**src/rtl/fetch_sequencer.sv**
```systemverilog
// Control sequencer for the 24-bit ROM / 8-bit PC fetch stage: decode, flags, call stack, MUL hold, HALT/fault.
// PCSrc/target/reg_we are combinational from state and instr (zero-delay-slot branches); holds are branch-to-self.
module fetch_sequencer #(
  parameter int STACK_DEPTH = 4,
  parameter int MUL_LAT     = 3
) (
  input  logic                          CLK,
  input  logic                          reset,
  input  logic [23:0]                   instr,
  input  logic [7:0]                    pc,
  input  logic [2:0]                    alu_flags,
  output logic                          PCSrc,
  output logic [7:0]                    target,
  output logic                          reg_we,
  output logic [2:0]                    flags,
  output logic                          halted,
  output logic                          fault,
  output logic [$clog2(STACK_DEPTH):0]  sp
);

  localparam int IW  = $clog2(STACK_DEPTH);
  localparam int SPW = IW + 1;
  localparam logic [3:0] CNT_INIT = 4'((MUL_LAT > 1) ? (MUL_LAT - 2) : 0);

  localparam logic [3:0] OP_NOP  = 4'd0;
  localparam logic [3:0] OP_ALU  = 4'd1;
  localparam logic [3:0] OP_MUL  = 4'd2;
  localparam logic [3:0] OP_JMP  = 4'd3;
  localparam logic [3:0] OP_BCC  = 4'd4;
  localparam logic [3:0] OP_CALL = 4'd5;
  localparam logic [3:0] OP_RET  = 4'd6;
  localparam logic [3:0] OP_HALT = 4'd7;

  typedef enum logic [1:0] {
    ST_RUN      = 2'd0,
    ST_MUL_WAIT = 2'd1,
    ST_HALT     = 2'd2
  } state_t;

  state_t           state_q, state_d;
  logic [2:0]       flags_q, flags_d;
  logic [SPW-1:0]   sp_q, sp_d;
  logic [3:0]       cnt_q, cnt_d;
  logic             fault_q, fault_d;
  logic             push_en;
  logic [7:0]       stack_q [STACK_DEPTH];

  logic [3:0]       op;
  logic [3:0]       cond;
  logic [7:0]       imm;
  logic [7:0]       pc_inc;
  logic [SPW-1:0]   sp_m1;
  logic [IW-1:0]    top_idx;
  logic [7:0]       stack_top;
  logic             stack_full;
  logic             stack_empty;
  logic             cond_true;
  logic             unused_bits;

  assign op          = instr[23:20];
  assign cond        = instr[19:16];
  assign imm         = instr[7:0];
  assign pc_inc      = pc + 8'd1;
  assign sp_m1       = sp_q - SPW'(1);
  assign top_idx     = sp_m1[IW-1:0];
  assign stack_top   = stack_q[top_idx];
  assign stack_full  = (sp_q >= SPW'(STACK_DEPTH));
  assign stack_empty = (sp_q == '0);
  assign unused_bits = ^{instr[15:8], sp_m1[IW]};

  // flags are {C,N,Z}
  always_comb begin
    cond_true = 1'b0;
    case (cond)
      4'd0:    cond_true = 1'b1;
      4'd1:    cond_true = flags_q[0];
      4'd2:    cond_true = ~flags_q[0];
      4'd3:    cond_true = flags_q[1];
      4'd4:    cond_true = ~flags_q[1];
      4'd5:    cond_true = flags_q[2];
      4'd6:    cond_true = ~flags_q[2];
      default: cond_true = 1'b0;
    endcase
  end

  always_ff @(posedge CLK) begin
    if (reset) begin
      state_q <= ST_RUN;
      flags_q <= '0;
      sp_q    <= '0;
      cnt_q   <= '0;
      fault_q <= 1'b0;
    end else begin
      state_q <= state_d;
      flags_q <= flags_d;
      sp_q    <= sp_d;
      cnt_q   <= cnt_d;
      fault_q <= fault_d;
    end
  end

  // Entries above sp are don't-care, so the array itself needs no reset.
  always_ff @(posedge CLK) begin
    if (push_en && !reset) begin
      stack_q[sp_q[IW-1:0]] <= pc_inc;
    end
  end

  always_comb begin
    state_d = state_q;
    flags_d = flags_q;
    sp_d    = sp_q;
    cnt_d   = cnt_q;
    fault_d = fault_q;
    push_en = 1'b0;
    case (state_q)
      ST_RUN: begin
        case (op)
          OP_NOP, OP_JMP, OP_BCC: ;
          OP_ALU:  flags_d = alu_flags;
          OP_MUL: begin
            if (MUL_LAT > 1) begin
              cnt_d   = CNT_INIT;
              state_d = ST_MUL_WAIT;
            end
          end
          OP_CALL: begin
            if (!stack_full) begin
              push_en = 1'b1;
              sp_d    = sp_q + SPW'(1);
            end else begin
              fault_d = 1'b1;
              state_d = ST_HALT;
            end
          end
          OP_RET: begin
            if (!stack_empty) begin
              sp_d = sp_m1;
            end else begin
              fault_d = 1'b1;
              state_d = ST_HALT;
            end
          end
          OP_HALT: state_d = ST_HALT;
          default: begin
            fault_d = 1'b1;
            state_d = ST_HALT;
          end
        endcase
      end
      ST_MUL_WAIT: begin
        if (cnt_q != 4'd0) begin
          cnt_d = cnt_q - 4'd1;
        end else begin
          state_d = ST_RUN;
        end
      end
      ST_HALT: ;
      default: state_d = ST_RUN;
    endcase
  end

  // Any hold (MUL, HALT, fault) is a branch to the current PC.
  always_comb begin
    PCSrc  = 1'b0;
    target = imm;
    reg_we = 1'b0;
    if (reset) begin
      target = 8'd0;
    end else begin
      case (state_q)
        ST_RUN: begin
          case (op)
            OP_NOP:  ;
            OP_ALU:  reg_we = 1'b1;
            OP_MUL: begin
              if (MUL_LAT == 1) begin
                reg_we = 1'b1;
              end else begin
                PCSrc  = 1'b1;
                target = pc;
              end
            end
            OP_JMP:  PCSrc = 1'b1;
            OP_BCC:  PCSrc = cond_true;
            OP_CALL: begin
              PCSrc = 1'b1;
              if (stack_full) target = pc;
            end
            OP_RET: begin
              PCSrc  = 1'b1;
              target = stack_empty ? pc : stack_top;
            end
            default: begin
              PCSrc  = 1'b1;
              target = pc;
            end
          endcase
        end
        ST_MUL_WAIT: begin
          if (cnt_q != 4'd0) begin
            PCSrc  = 1'b1;
            target = pc;
          end else begin
            reg_we = 1'b1;
          end
        end
        default: begin
          PCSrc  = 1'b1;
          target = pc;
        end
      endcase
    end
  end

  assign flags  = flags_q;
  assign sp     = sp_q;
  assign fault  = fault_q;
  assign halted = (state_q == ST_HALT);

endmodule

```
**config.mk**
```make
export PLATFORM = asap7
export DESIGN_NAME = fetch_sequencer
export DESIGN_NICKNAME = d
export VERILOG_FILES = /design/src/rtl/fetch_sequencer.sv
export SDC_FILE = /design/constraint.sdc
export NUM_CORES = 1
export LEC_CHECK = 0
export BUFFER_PORTS_ARGS = -buffer_cell BUFx3_ASAP7_75t_R
export CORE_ASPECT_RATIO = 1.5
export CORE_UTILIZATION = 57
export CORNER = WC
export CTS_CLUSTER_SIZE = 14
export DETAILED_ROUTE_END_ITERATION = 8
export MAX_ROUTING_LAYER = M5
export PLACE_DENSITY = 0.94
export SLEW_MARGIN = 25
export SYNTH_ARGS = -nofsm -noshare
export SYNTH_HDL_FRONTEND = slang
export SYNTH_SLANG_ARGS = --single-unit
```
**constraint.sdc**
```tcl
# times in ps, capacitances in fF
create_clock -name CLK -period 1130 [get_ports CLK]
set_input_delay 169.5 -clock CLK [delete_from_list [all_inputs] [get_ports CLK]]
set_output_delay 169.5 -clock CLK [all_outputs]
set_load 1 [all_outputs]
```
**asap7_excerpts/config.mk**
```make
# Excerpt of asap7/config.mk
# A value set with ?= is a default, which the design's own settings replace.
export DONT_USE_CELLS          = *x1p*_ASAP7* *xp*_ASAP7*
export DONT_USE_CELLS          += SDF* ICG*
export IO_PLACER_H             ?= M4
export IO_PLACER_V             ?= M5
export MIN_ROUTING_LAYER       ?= M2
export MIN_CLK_ROUTING_LAYER   ?= M4
export MAX_ROUTING_LAYER       ?= M7
```
**asap7_excerpts/tech.lef**
```lef
# Excerpt of asap7/lef/asap7_tech_1x_201209.lef
LAYER M1
  TYPE ROUTING ;
  DIRECTION VERTICAL ;
  PITCH 0.036 ;
  WIDTH 0.018 ;
END M1
LAYER M2
  TYPE ROUTING ;
  DIRECTION HORIZONTAL ;
  WIDTH 0.018 ;
  PITCH 0.045 0.036 ;
END M2
LAYER M3
  TYPE ROUTING ;
  DIRECTION VERTICAL ;
  PITCH 0.036 ;
  WIDTH 0.018 ;
END M3
LAYER M4
  TYPE ROUTING ;
  DIRECTION HORIZONTAL ;
  PITCH 0.048 ;
  WIDTH 0.024 ;
END M4
LAYER M5
  TYPE ROUTING ;
  DIRECTION VERTICAL ;
  PITCH 0.048 ;
  WIDTH 0.024 ;
END M5
LAYER M6
  TYPE ROUTING ;
  DIRECTION HORIZONTAL ;
  PITCH 0.064 ;
  WIDTH 0.032 ;
END M6
LAYER M7
  TYPE ROUTING ;
  DIRECTION VERTICAL ;
  PITCH 0.064 ;
  WIDTH 0.032 ;
  TYPE ROUTING ;
  DIRECTION VERTICAL ;
END M7
# Excerpt of asap7/lef/asap7sc7p5t_28_R_1x_220121a.lef
SITE asap7sc7p5t
  CLASS CORE ;
  SIZE 0.054 BY 0.270 ;
END asap7sc7p5t
```
**asap7_excerpts/setRC.tcl**
```tcl
# Excerpt of asap7/setRC.tcl
# kohm/um and fF/um, for estimates until the routed wires are extracted.
set_layer_rc -layer M2 -resistance 4.62311E-02 -capacitance 1.84542E-01
set_layer_rc -layer M3 -resistance 3.63251E-02 -capacitance 1.53955E-01
set_layer_rc -layer M4 -resistance 2.03083E-02 -capacitance 1.89434E-01
set_layer_rc -layer M5 -resistance 1.93005E-02 -capacitance 1.71593E-01
set_layer_rc -layer M6 -resistance 1.18619E-02 -capacitance 1.76146E-01
set_layer_rc -layer M7 -resistance 1.25311E-02 -capacitance 1.47030E-01
set_wire_rc -signal -resistance 3.23151E-02 -capacitance 1.73323E-01
set_wire_rc -clock -resistance 5.13971E-02 -capacitance 1.44549E-01
```
**asap7_excerpts/cells.lib**
```liberty
/* An excerpt, not the whole library; the values are those that the flow read. Cells: for some kinds
   of gate, the type with the most instances after synthesis of the first run. Some cells of the
   worst setup path after layout of the first run are included. Some of that path's arcs have their
   delay table, in full. Where several tables fit an arc's edges, the slowest sets its delay; tables
   that set no delay on this path are left out. Units and nominal conditions, the same in each file,
   are given once. Everything else is left out. */
/* asap7/lib/NLDM/asap7sc7p5t_INVBUF_RVT_SS_nldm_220122.lib.gz */
library (asap7sc7p5t_INVBUF_RVT_SS_nldm_211120) {
  delay_model : table_lookup;
  capacitive_load_unit (1,ff);
  leakage_power_unit : "1pW";
  time_unit : "1ps";
  voltage_unit : "1V";
  nom_temperature : 100;
  nom_voltage : 0.63;
  operating_conditions (PVT_0P63V_100C) {
    process : 1;
    temperature : 100;
    voltage : 0.63;
  }
  lu_table_template (delay_template_7x7_x1) {
    variable_1 : input_net_transition;
    variable_2 : total_output_net_capacitance;
  }
  cell (BUFx3_ASAP7_75t_R) {
    area : 0.08748;
    pin (Y) {
      direction : output;
      function : "A";
      max_capacitance : 92.16;
      timing () {
        related_pin : "A";
        timing_sense : positive_unate;
        timing_type : combinational;
        cell_fall (delay_template_7x7_x1) {
          index_1 ("5, 10, 20, 40, 80, 160, 320");
          index_2 ("1.44, 2.88, 5.76, 11.52, 23.04, 46.08, 92.16");
          values ( \
            "24.8193, 28.1881, 33.8516, 43.8214, 62.7618, 100.097, 174.548", \
            "26.432, 29.8185, 35.4588, 45.4512, 64.3912, 101.754, 176.216", \
            "30.0864, 33.4763, 39.1304, 49.1311, 68.0859, 105.434, 179.877", \
            "37.0392, 40.4033, 46.0787, 56.0753, 74.8951, 112.239, 186.67", \
            "47.6339, 51.3206, 57.2445, 67.4644, 86.3942, 123.388, 197.774", \
            "61.529, 65.5229, 72.0153, 82.5057, 101.724, 138.992, 212.794", \
            "79.2514, 83.8899, 91.0093, 102.165, 121.673, 158.937, 233.361" \
          );
        }
      }
    }
    pin (A) {
      direction : input;
      capacitance : 0.587707;
    }
  }
}
/* asap7/lib/NLDM/asap7sc7p5t_OA_RVT_SS_nldm_211120.lib.gz */
library (asap7sc7p5t_OA_RVT_SS_nldm_211120) {
  lu_table_template (delay_template_7x7_x1) {
    variable_1 : input_net_transition;
    variable_2 : total_output_net_capacitance;
  }
  cell (OA211x2_ASAP7_75t_R) {
    area : 0.11664;
    pin (Y) {
      direction : output;
      function : "(A1 * B * C) + (A2 * B * C)";
      max_capacitance : 92.16;
      timing () {
        related_pin : "C";
        timing_sense : positive_unate;
        timing_type : combinational;
        when : "(A1 * A2 * B)";
        cell_fall (delay_template_7x7_x1) {
          index_1 ("5, 10, 20, 40, 80, 160, 320");
          index_2 ("1.44, 2.88, 5.76, 11.52, 23.04, 46.08, 92.16");
          values ( \
            "55.3076, 61.622, 71.4805, 87.7391, 116.997, 173.55, 285.534", \
            "56.8892, 63.1709, 73.0247, 89.2667, 118.586, 175.052, 287.016", \
            "60.2558, 66.5479, 76.3532, 92.6877, 122.004, 178.452, 290.452", \
            "67.6786, 73.9354, 83.786, 100.105, 129.462, 185.945, 297.911", \
            "82.7357, 88.9136, 98.7675, 115.105, 144.441, 200.895, 312.886", \
            "109.168, 115.834, 126.065, 142.508, 171.878, 228.248, 340.224", \
            "146.833, 154.321, 165.662, 183.218, 213.314, 269.73, 381.673" \
          );
        }
      }
    }
    pin (A1) {
      direction : input;
      capacitance : 0.452518;
    }
    pin (A2) {
      direction : input;
      capacitance : 0.481403;
    }
    pin (B) {
      direction : input;
      capacitance : 0.364942;
    }
    pin (C) {
      direction : input;
      capacitance : 0.375156;
    }
  }
  cell (OA21x2_ASAP7_75t_R) {
    area : 0.10206;
    leakage_power () {
      value : 2495.68;
    }
    pin (Y) {
      direction : output;
      function : "(A1 * B) + (A2 * B)";
      max_capacitance : 92.16;
    }
    pin (A1) {
      direction : input;
      capacitance : 0.513005;
    }
    pin (A2) {
      direction : input;
      capacitance : 0.542924;
    }
    pin (B) {
      direction : input;
      capacitance : 0.531608;
    }
  }
}
/* asap7/lib/NLDM/asap7sc7p5t_SEQ_RVT_SS_nldm_220123.lib */
library (asap7sc7p5t_SEQ_RVT_SS_nldm_220123) {
  lu_table_template (delay_template_7x7) {
    variable_1 : input_net_transition;
    variable_2 : total_output_net_capacitance;
  }
  cell (DFFHQNx1_ASAP7_75t_R) {
    area : 0.2916;
    leakage_power () {
      value : 3148.24;
    }
    pin (QN) {
      direction : output;
      function : "IQN";
      max_capacitance : 46.08;
      timing () {
        related_pin : "CLK";
        timing_sense : non_unate;
        timing_type : rising_edge;
        cell_rise (delay_template_7x7) {
          index_1 ("5, 10, 20, 40, 80, 160, 320");
          index_2 ("0.72, 1.44, 2.88, 5.76, 11.52, 23.04, 46.08");
          values ( \
            "68.8935, 76.5347, 89.0468, 110.158, 148.157, 222.098, 369.315", \
            "70.7005, 78.3365, 90.8545, 111.962, 149.964, 223.905, 371.122", \
            "74.3807, 82.0118, 94.5251, 115.641, 153.635, 227.579, 374.803", \
            "81.1795, 88.81, 101.323, 122.435, 160.434, 234.392, 381.591", \
            "91.51, 99.1698, 111.686, 132.8, 170.79, 244.732, 391.961", \
            "106.218, 113.873, 126.389, 147.51, 185.513, 259.439, 406.666", \
            "126.752, 134.408, 146.944, 168.06, 206.058, 280.033, 427.459" \
          );
        }
      }
    }
    pin (CLK) {
      direction : input;
      capacitance : 0.446638;
    }
    pin (D) {
      direction : input;
      capacitance : 0.524726;
    }
    ff (IQN,IQNN) {
      clocked_on : "CLK";
      next_state : "!D";
    }
  }
}
/* asap7/lib/NLDM/asap7sc7p5t_SIMPLE_RVT_SS_nldm_211120.lib.gz */
library (asap7sc7p5t_SIMPLE_RVT_SS_nldm_211120) {
  cell (NAND2x1_ASAP7_75t_R) {
    area : 0.08748;
    leakage_power () {
      value : 1019.9;
    }
    pin (Y) {
      direction : output;
      function : "(!A) + (!B)";
      max_capacitance : 46.08;
    }
    pin (A) {
      direction : input;
      capacitance : 0.924899;
    }
    pin (B) {
      direction : input;
      capacitance : 0.924444;
    }
  }
}
```
* The excerpt's cells in the synthesized netlist of the first run *
cells by type
  cell type                      count  area (um^2)
  NAND2x1                        57     4.986
  OA21x2                         52     5.307
  DFFHQNx1                       45     13.122
  OA211x2                        28     3.266
  BUFx3                          5      0.437
  types not in the excerpt (30)  160    15.761
  all cells                      347    42.880

* Slew, load and delay along the final worst setup path of the first run *
Extracted parasitics: loads include the wires, and delays are computed at the effective capacitance, not at the whole load.

start of the path
  kind = reg-to-output
  launch clock arrival = 87.1 ps

arc by arc
  cell type  timing arc  transitions   wire delay to the input (ps)  input transition (ps)  fanout  output load (fF)  cell delay (ps)
  DFFHQNx1   CLK -> QN   rise -> rise  0.0                           69.6                   15      11.08             163.9
  INVx1      A -> Y      rise -> fall  2.1                           177.9                  13      9.50              111.4
  OA211x2    C -> Y      fall -> fall  0.9                           138.9                  1       0.58              98.3
  OA21x2     A1 -> Y     fall -> fall  0.0                           23.5                   1       1.64              41.4
  OA21x2     A1 -> Y     fall -> fall  0.4                           18.9                   1       0.54              36.3
  AO221x1    C -> Y      fall -> fall  0.0                           13.3                   1       0.87              47.6
  BUFx3      A -> Y      fall -> fall  0.1                           21.4                   1       1.15              29.9

at the end point
  arrival = 619.5 ps
  required time = 960.5 ps
  path slack = 341.0 ps

==> results of run 1 <==
state kept, by name, indices dropped and copies added (netlist names):
name	flops
sp	3
cnt_q	4
stack_q	32
state_q	2
fault	1
flags	3
final timing paths:
check	start	end	slack [ps]	cells past startpoint
max	sp[0]	target[1]	341	6
min	fault	fault	77	1
max reg2reg	sp[1]	stack_q[3][2]	613	4
min reg2reg	fault	fault	77	1
cell type report:
| cell class | instances | area, sq um |
|---|---|---|
| Multi-Input combinational cell | 236 | 25.1 |
| Sequential cell | 45 | 13.1 |
| Fill cell | 388 | 26.9 |
| Inverter | 41 | 1.87 |
| Timing Repair Buffer | 47 | 4.10 |
| Clock inverter | 3 | 0.262 |
| Tap cell | 78 | 2.27 |
| Clock buffer | 5 | 0.365 |
synthesized netlist by cell type, drive strengths merged (3+ instances only):
master  instances
OA21           52
XNOR2           8
NOR2            3
OA211          28
BUF            25
NAND2          59
OR4             6
AND4            8
AO32            8
OAI21           3
AND3           11
AND2           11
OR3             7
DFFHQN         45
AO21            4
AO221           8
AOI211          3
INV            41
AOI21           7
AND5            3
routing by layer:
layer	up-vias	share of wire, %	global-route usage [%]
M7	-	0	-
M6	0	0	-
M5	0	3.4	3.07
M4	29	8.6	2.20
M3	188	55	20.9
M2	1733	32	17.1
M1	1268	-	-
cells by family after synthesis:
| group | after synthesis | share of synthesized area [%] |
|---|---|---|
| compound gates | 113 | 29.6 |
| simple gates | 113 | 25.0 |
| buf+inv | 66 | 10.9 |
| flops | 45 | 30.6 |
| xor+xnor | 10 | 3.77 |
power groups by stage:
stage	Clock, mW	Sequential, mW	Combinational [mW]
6_report	0.0178	0.0443	0.0217
5_1_grt	0.0192	0.0445	0.0226
4_1_cts	0.0180	0.0443	0.0216
3_5_place_dp	0	0.0458	0.0215
3_3_place_gp	0	0.0458	0.0212
2_1_floorplan	0	0.0455	0.0166
==> run summary, run 1 <==
* Max Clock Freq: 1270 MHz
* # H-tree levels: 2
* most common library cell in the layout ignoring fill and taps: NAND2x1
* Setup crit end kind: output port
* number of routed nets with antenna violations: 0
* summed area of non-filler cells in the final layout: 47.1 sq um
* Comb power frac: 25.9%
* Post-Route Hold Slack: 77.4 ps
* end-of-flow core utilization: 63.7%
* # nets final: 413
* Final Power: 0.0838 mW
* gp weighted congestion: 0.646
* routed length on M2: 268 um
* HPWL Detailed: 623 um
* crit-path max FO: 15
* kind of start point of the critical path: flop
* proportion of power drawn by the clock network: 21.2%
* CTS max path bufs: 2
* RSZ-0062 raised after global routing: false
* DRC errors left: 0
* WS Path Type: flop to output port
* number of buffers added to fix hold violations after cts: 0
* number of pins exceeding their max-slew limit in the final report: 0
* wire length of the first global-routing pass: 1.35 mm
* number of DRC markers in iteration 0: 70
* placeable core area: 73.9 sq um
* M3 wire len: 458 um
* global-route usage over all layers: 11.8%
* worst slack after detailed placement: 421 ps
* Max VDD drop: 0.645 mV
* area delta synth->final: 9.76%
* max-capacitance violation count: 0
* post-synthesis sequential area ratio: 30.6%
* number of vias after detailed routing: 3218
* total die area: 115 sq um
* top_reg_cell synth: DFFHQNx1
* ordered list of cells on the worst path: INVx1 > OA211x2 > OA21x2 > OA21x2 > AO221x1 > BUFx3
* Data required, critical path: 961 ps
* netlist area before placement: 42.9 sq um
* drt first pass iters: 4
* switching share of power: 29.5%
* ys async rst share: 0%
* Arrival @ worst endpoint: 619 ps
* largest net degree at the start of global routing: 27
* number of standard cells in the layout, taps in and fillers out: 455
* number of failing hold endpoints at the final stage: 0
* final worst path period need: 789 ps
* Initial Utilization: 58.0%
* Leakage: 608 nW
* number of top-level pins: 55
* setup ws final: 341 ps
* Resize count post-CTS: 0
* average detailed-routed wire length per instance: 1.82 um
* CTS tree: done
* flop and latch count out of synthesis: 45
* internal power: 0.0585 mW
* delay of the slowest critical-path stage: 164 ps
* kind of cell adding the most delay to the critical path: compound AO/OA/AOI/OAI gates
* power per cell area: 1780 mW/mm^2
* worst slew pin tran: 218 ps
* normalized max-slew margin: 31.7%
* ratio of cells with drive above 1 in the final layout: 44.3%
* Clock Pin Slew Worst Setup and Hold Paths: 70 ps
* slowest CP cell: DFFHQNx1
* wire length reported by the detailed router: 827 um
* average cell area after synthesis: 0.124 sq um
* Yosys Warn Count: 1
* sequential share of power: 52.8%
* total clock buffers created by CTS: 5
* WP buf/inv: 2
* min-delay worst type: flop to flop
* top cells by area, synth: DFFHQNx1 (31%), OA21x2 (12%), NAND2x1 (12%)
* clock latency reported for the late side of the worst-skew pair: 87 ps
* setup violation total in the final timing report: 0
* grt total ovfl: 0
* die height: 12.6 um
* synthesized net count: 384
* DP Cell Count: 447
* Post-Synthesis Cells: 347
* Port-buffer cells: 46
* number of global-route vias before repair: 3064
* vias per cell: 7.07
* Layout Skew: 10.3 ps
* status: finished clean
* Crit path top cell by count: OA21x2
* clock root buffer master: BUFx2
* diode count: 0
* die outline width: 9.08 um
* placed cell area: 46.4 sq um
* post-route fraction of the period consumed by the critical path: 69.8%
* # clock sinks: 45
* post-synthesis cell type with the largest combined area: DFFHQNx1
* Core Rows: 39
* post-synth top area share: 30.6%
* switching power: 0.0247 mW
* number of distinct library cell variants in the gate-level netlist after synthesis: 35
* number of setup buffers added after CTS: 0
* commonest non-fill, non-tap cells in the layout: NAND2x1 (57), OA21x2 (52), BUFx3 (46), DFFHQNx1 (44), INVx1 (38)
* Detail Route M4 WL: 71 um
* Total Neg Setup Slack: 0 ps
No activity file was read; power rests on OpenSTA's default activity.
==> run 2: changes to the inputs <==
Settings changed: ABC_AREA set to 1, PLACE_DENSITY 0.94 to 0.93.
Clock period 1130 ps to 732 ps, I/O delays scaled along.
==> run 2 against run 1 <==
  * Cell area rose by 18%
  * Routed wire length rose by 10%
  * Register-to-register slack got worse by 380 ps
  * Area after synthesis rose by 17%
  * Sequential share of layout area fell by 4.2 points
  * Hold slack got worse by 25 ps
  * Combinational power rose by 96%
  * Cell count rose by 17%
  * Count of clock-buffer cells in the layout rose by 3
  * Total power rose by 90%
  * Critical endpoint unchanged
==> run summary, run 2 <==
* flip-flop count of the largest register, all copies and words added: 32, unchanged
* switching share of power: 29.6%, +0.15 points
* Max VDD drop: 1.35 mV, +110%
* total die area: 130 sq um, +13%
* wire length reported by the detailed router: 913 um, +10%
* Setup crit end kind: output port
* netlist area before placement: 50.0 sq um, +17%
* worst slack after detailed placement: 128 ps, -293 ps
* min-delay worst type: primary input to flop
* kind of cell adding the most delay to the critical path: simple AND/OR/NAND/NOR gates
* number of top-level pins: 55, unchanged
* total clock buffers created by CTS: 5, unchanged
* final worst path period need: 667 ps
* placed cell area: 54.2 sq um, +17%
* WS Path Type: flop to output port
* top_reg_cell synth: DFFHQNx1
* wire length of the first global-routing pass: 1.50 mm, +11%
* diode count: 0, unchanged
* area delta synth->final: 11.0%
* switching power: 0.0472 mW, +91%
* CTS max path bufs: 2, unchanged
* number of routed nets with antenna violations: 0, unchanged
* Total Neg Setup Slack: 0 ps, unchanged
* grt total ovfl: 0, unchanged
* Crit path top cell by count: NAND2x1
* delay of the slowest critical-path stage: 144 ps, -20 ps
* ordered list of cells on the worst path: NOR2x1 > NAND2x1 > NAND2x1 > OAI21x1 > NAND2x1 > OAI21x1 > AOI21x1 > BUFx3
* max-capacitance violation count: 0, unchanged
* Leakage: 672 nW, +11%
* Post-Synthesis Cells: 414, +19%
* # clock sinks: 45, unchanged
* cell with the most instances after synthesis: NAND2x1
* proportion of power drawn by the clock network: 30.9%, +9.7 points
* startpoint of the worst-slack reg-to-reg timing path: state_q[1]
* Core Rows: 42, +7.7%
* number of failing hold endpoints at the final stage: 0, unchanged
* Port-buffer cells: 46, unchanged
* summed area of non-filler cells in the final layout: 55.5 sq um, +18%
* internal power: 0.111 mW, +91%
* drt first pass iters: 4, unchanged
* post-synth top area share: 26.2%, -4.4 points
* # nets final: 485, +17%
* number of setup buffers added after CTS: 0, unchanged
* most common library cell in the layout ignoring fill and taps: NAND2x1
* flop and latch count out of synthesis: 45, unchanged
* Comb power frac: 26.7%, +0.8 points
* M3 wire len: 535 um, +17%
* Detail Route M4 WL: 59 um, -17%
* normalized max-slew margin: 31.5%, -0.24 points
* post-synthesis sequential area ratio: 26.2%, -4.4 points
* WP buf/inv: 1, -1
* setup violation total in the final timing report: 0, unchanged
* launching element of the worst setup path: sp[0]
* largest net degree at the start of global routing: 19, -30%
* # H-tree levels: 2, unchanged
* post-synthesis cell type with the largest combined area: DFFHQNx1
* slowest CP cell: DFFHQNx1
* Post-Route Hold Slack: 52.9 ps, -24.5 ps
* setup ws final: 64.9 ps, -276 ps
* die height: 13.5 um, +6.7%
* origin of the worst min-delay path: pc[0]
* number of pins exceeding their max-slew limit in the final report: 0, unchanged
* Initial Utilization: 57.9%, -0.089 points
* number of vias after detailed routing: 3407, +5.9%
* number of distinct library cell variants in the gate-level netlist after synthesis: 31, -11%
* average detailed-routed wire length per instance: 1.71 um, -5.8%
* kind of start point of the critical path: flop
* number of DRC markers in iteration 0: 45, -36%
* crit-path max FO: 11, -4
* number of global-route vias before repair: 3396, +11%
* placeable core area: 86.3 sq um, +17%
* global-route usage over all layers: 11.9%, +0.14 points
* Data required, critical path: 622 ps, -338 ps
* gp weighted congestion: 0.599, -7.3%
* routed length on M2: 294 um, +9.7%
* synthesized net count: 451, +17%
* RSZ-0062 raised after global routing: false
* power per cell area: 2870 mW/mm^2, +61%
* Final Power: 0.159 mW, +90%
* Layout Skew: 5.78 ps, -4.51 ps
* number of buffers added to fix hold violations after cts: 0, unchanged
* HPWL Detailed: 728 um, +17%
* top cells by area, synth: DFFHQNx1 (26%), NAND2x1 (15%), OAI21x1 (14%)
* commonest non-fill, non-tap cells in the layout: NAND2x1 (86), OAI21x1 (60), INVx1 (57), BUFx3 (46), DFFHQNx1 (44)
* list of most frequent post-synthesis cells: NAND2x1 (86), OAI21x1 (60), INVx1 (57)
* highest signal layer in the routed design: M5
* CTS tree: done
* ys async rst share: 0%, unchanged
* DRC errors left: 0, unchanged
* Arrival @ worst endpoint: 557 ps, -62 ps
* average cell area after synthesis: 0.121 sq um, -2.2%
* clock root buffer master: BUFx4
* clock latency reported for the late side of the worst-skew pair: 85 ps, -2 ps
* Clock Pin Slew Worst Setup and Hold Paths: 42 ps, -28 ps
* status: finished clean
* die outline width: 9.65 um, +6.2%
* post-route fraction of the period consumed by the critical path: 91.1%
* worst slew pin tran: 219 ps, +0.762 ps
* Yosys Warn Count: 1, unchanged
* Resize count post-CTS: 0, unchanged
* ratio of cells with drive above 1 in the final layout: 24.3%, -20 points
* Max Clock Freq: 1500 MHz
* vias per cell: 6.39, -9.6%
* sequential share of power: 42.5%, -10 points
==> run 2: changes by cell type after synthesis, moves of 15 or more <==
cell | previous run | this run
OAI21x1 | 3 | 60
OA21x2 | 52 | 3
NAND2x1 | 57 | 86
OA211x2 | 28 | 5
AOI21x1 | 7 | 28
INVx1 | 38 | 57
NAND3x1 | 1 | 20
NAND2x2 | 2 | 17
==> run 2: kinds of logic (layout without fill, tap and decap cells) <==
| kind of cell | after synthesis | after routing | synth area share (%) |
|---|---|---|---|
| buffers and inverters | 87 | 122 | 11.1 |
| xor gates and xnor gates | 6 | 6 | 1.92 |
| AOI/OAI and AO/OA | 114 | 114 | 26.5 |
| DFF | 45 | 45 | 26.2 |
| and+or+nand+nor | 162 | 162 | 34.2 |
==> run 2: power groups by stage <==
| stage | sequential, mW | combinational (mW) | clock, mW |
|---|---|---|---|
| 2_1_floorplan | 0.0695 | 0.0337 | 0 |
| 3_3_place_gp | 0.0700 | 0.0415 | 0 |
| 3_5_place_dp | 0.0702 | 0.0423 | 0 |
| 4_1_cts | 0.0677 | 0.0425 | 0.0491 |
| 5_1_grt | 0.0679 | 0.0445 | 0.0509 |
| 6_report | 0.0677 | 0.0425 | 0.0492 |
==> run 2: area by class of cell <==
cell class,count,area [sq um]
flip-flops and latches,45,13.1
well taps,84,2.45
clock buffers,8,1.36
multi-input cells,282,31.3
inverters,66,3.08
repair buffers,48,4.17
fillers,422,30.8
==> run 2: path summary, 6_finish.rpt <==
kind | end | slack [ps] | cells after the start
max | target[1] | 65 | 8
min | stack_q[1][0] | 53 | 2
max reg2reg | stack_q[0][6] | 228 | 7
min reg2reg | fault | 78 | 1
==> run 2: through the flow <==
| step | std cells | util (%) |
|---|---|---|
| after detailed placement | 525 | 62.7 |
| after CTS | 533 | 64.3 |
| after global placement | 525 | 62.7 |
| final | 533 | 64.3 |
| after global routing | 533 | 64.3 |
| after floorplan | 414 | - |
==> run 2: layer usage <==
layer,vias up,global-route usage (%)
M1,1384,-
M2,1845,16.6
M3,149,22.4
M4,29,2.37
M5,0,2.10
M6,0,-
M7,-,-
==> run 3: changes to the inputs <==
Settings changed: BUFFER_PORTS_ARGS -buffer_cell BUFx3_ASAP7_75t_R to unset, CORE_UTILIZATION 57 to 40, DONT_BUFFER_PORTS set to 1, PLACE_DENSITY 0.93 to 0.69.
==> run 3 against run 2 <==
  * Utilization fell by 22 points
  * Clock skew fell by 0.45 ps
  * Largest power group unchanged
  * Register-to-register slack barely moved
  * First-iteration DRC count fell by 33%
  * Critical endpoint is now target[2]
  * Cell area fell by 6.4%
  * Non-clock buffer count fell by 43
  * Highest routed layer unchanged
  * Clock power fell by 16%
  * Total power fell by 9.8%
  * Die area rose by 34%
  * Flip-flop and latch count did not move
  * Critical path type unchanged
  * Setup slack improved by 45 ps
==> run summary, run 3 (same netlist as run 2, synthesis figures left out) <==
* number of cells traversed by the worst hold path: 1, -1
* clock root buffer master: BUFx4
* most common library cell in the layout ignoring fill and taps: NAND2x1
* Core Rows: 50, +19%
* slowest CP cell: DFFHQNx1
* # clock sinks: 45, unchanged
* setup violation total in the final timing report: 0, unchanged
* commonest non-fill, non-tap cells in the layout: NAND2x1 (86), OAI21x1 (60), INVx1 (57), DFFHQNx1 (44), AOI21x1 (28)
* Arrival @ worst endpoint: 512 ps, -45 ps
* DRC errors left: 0, unchanged
* busiest grt layer: M3
* number of routed nets with antenna violations: 0, unchanged
* number of global-route vias before repair: 3195, -5.9%
* Layout Skew: 5.33 ps, -0.449 ps
* kind of start point of the critical path: flop
* cell count of the worst reg-to-reg path: 5, -2
* status: finished clean
* crit-path max FO: 9, -2
* grt total ovfl: 0, unchanged
* fraction of M2 tracks used by global routing: 12.2%, -4.4 points
* largest net degree at the start of global routing: 19, unchanged
* Crit path top cell by count: OAI21x1
* post-route fraction of the period consumed by the critical path: 85.0%, -6.1 points
* Post-Route Hold Slack: 8.78 ps, -44.1 ps
* CTS tree: done
* number of failing hold endpoints at the final stage: 0, unchanged
* # H-tree levels: 2, unchanged
* die height: 15.7 um, +17%
* Port-buffer cells: 0, -100%
* Max VDD drop: 1.40 mV, +3.2%
* die outline width: 11.1 um, +15%
* number of buffers added to fix hold violations after cts: 0, unchanged
* normalized max-slew margin: 43.5%, +12 points
* placed cell area: 50.7 sq um, -6.4%
* global-route M3 utilization: 17.3%, -5.0 points
* Data required, critical path: 622 ps, about the same
* average detailed-routed wire length per instance: 1.96 um, +14%
* gp weighted congestion: 0.618, +3.2%
* number of DRC markers in iteration 0: 30, -33%
* WS Path Type: flop to output port
* Setup crit end kind: output port
* number of setup buffers added after CTS: 0, unchanged
* number of vias after detailed routing: 3234, -5.1%
* DP Cell Count: 496, -5.5%
* delay of the slowest critical-path stage: 144 ps, about the same
* Resize count post-CTS: 0, unchanged
* ordered list of cells on the worst path: AND3x1 > NOR2x1 > BUFx4f > BUFx3 > OAI21x1 > NAND2x1 > OAI21x1 > AOI21x1
* Total Neg Setup Slack: 0 ps, unchanged
* area delta synth->final: 3.85%
* HPWL Detailed: 765 um, +5.0%
* Initial Utilization: 40.8%, -17 points
* clock latency reported for the late side of the worst-skew pair: 84 ps, about the same
* wire length of the first global-routing pass: 1.58 mm, +5.0%
* drt first pass iters: 4, unchanged
* ratio of cells with drive above 1 in the final layout: 16.0%, -8.2 points
* routing usage on M4: 2.20%, -0.16 points
* CTS max path bufs: 2, unchanged
* total die area: 175 sq um, +34%
* total clock buffers created by CTS: 5, unchanged
* worst slew pin tran: 181 ps, -38.4 ps
* global-route usage over all layers: 9.35%, -2.6 points
* placeable core area: 122 sq um, +42%
* min-delay worst type: primary input to flop
* # nets final: 442, -8.9%
* max-capacitance violation count: 0, unchanged
* flip-flop count of the largest register, all copies and words added: 32, unchanged
* Max Clock Freq: 1610 MHz, +7.2%
* Clock Pin Slew Worst Setup and Hold Paths: 42 ps, about the same
* wire length reported by the detailed router: 989 um, +8.3%
* final worst path period need: 622 ps, -44.9 ps
* RSZ-0062 raised after global routing: false
* number of top-level pins: 55, unchanged
* vias per cell: 6.40, +0.19%
* Leakage: 591 nW, -12%
* number of pins exceeding their max-slew limit in the final report: 0, unchanged
* number of standard cells in the layout, taps in and fillers out: 505, -5.3%
* power per cell area: 2770 mW/mm^2, -3.6%
* diode count: 0, unchanged
* summed area of non-filler cells in the final layout: 51.9 sq um, -6.4%
## run 3: cell types whose count changed in the layout (fill, tap and decap cells not counted), sizes merged
cell,delta
BUF,-44
## run 3: path summary, 6_finish.rpt
kind / from / to / slack [ps]
worst max-delay path: sp[0] / target[2] / 110
worst min register to register: fault / fault / 78
worst min-delay path: pc[0] / stack_q[3][0] / 9
worst max register to register: sp[0] / stack_q[3][1] / 230
## run 3: layout make-up
class	instances	area (sq um)
repair buffers	5	0.423
clock buffers	7	1.06
multi-input cells	282	31.3
fillers	615	70.5
flip-flops and latches	45	13.1
inverters	66	3.08
well taps	100	2.92
## run 3: stage by stage
step                      power [mW]  setup WS (ps)  utilization [%]
after CTS                      0.144            104             42.2
after global routing           0.148           89.8             42.4
after floorplan                0.103            279                -
after global placement         0.104            193             41.4
final                          0.144            110             42.4
after detailed placement       0.105            183             41.4
## run 3: power by group
part	internal (mW)	leakage [nW]	switching, mW
registers	0.0652	118	0.00218
clock network	0.0223	20.0	0.0191
logic	0.0125	453	0.0218
total	0.100	591	0.0431
## run 3: routing by layer
metal / vias to the layer above / wire length (um) / share of wire [%]
M2: 1779 / 314 / 32
M3: 123 / 560 / 57
M6: 0 / 0 / 0
M5: 0 / 46 / 4.7
M1: 1297 / - / -
M4: 35 / 66 / 6.7
M7: - / 0 / 0
## run 3: worst max-delay path: cells and delay by family, from the launching register on
kind / cells / cell delay (ps)
DFF: 1 / 144
and+or+nand+nor: 3 / 130
buffers and inverters: 2 / 91
AOI/OAI and AO/OA: 3 / 60
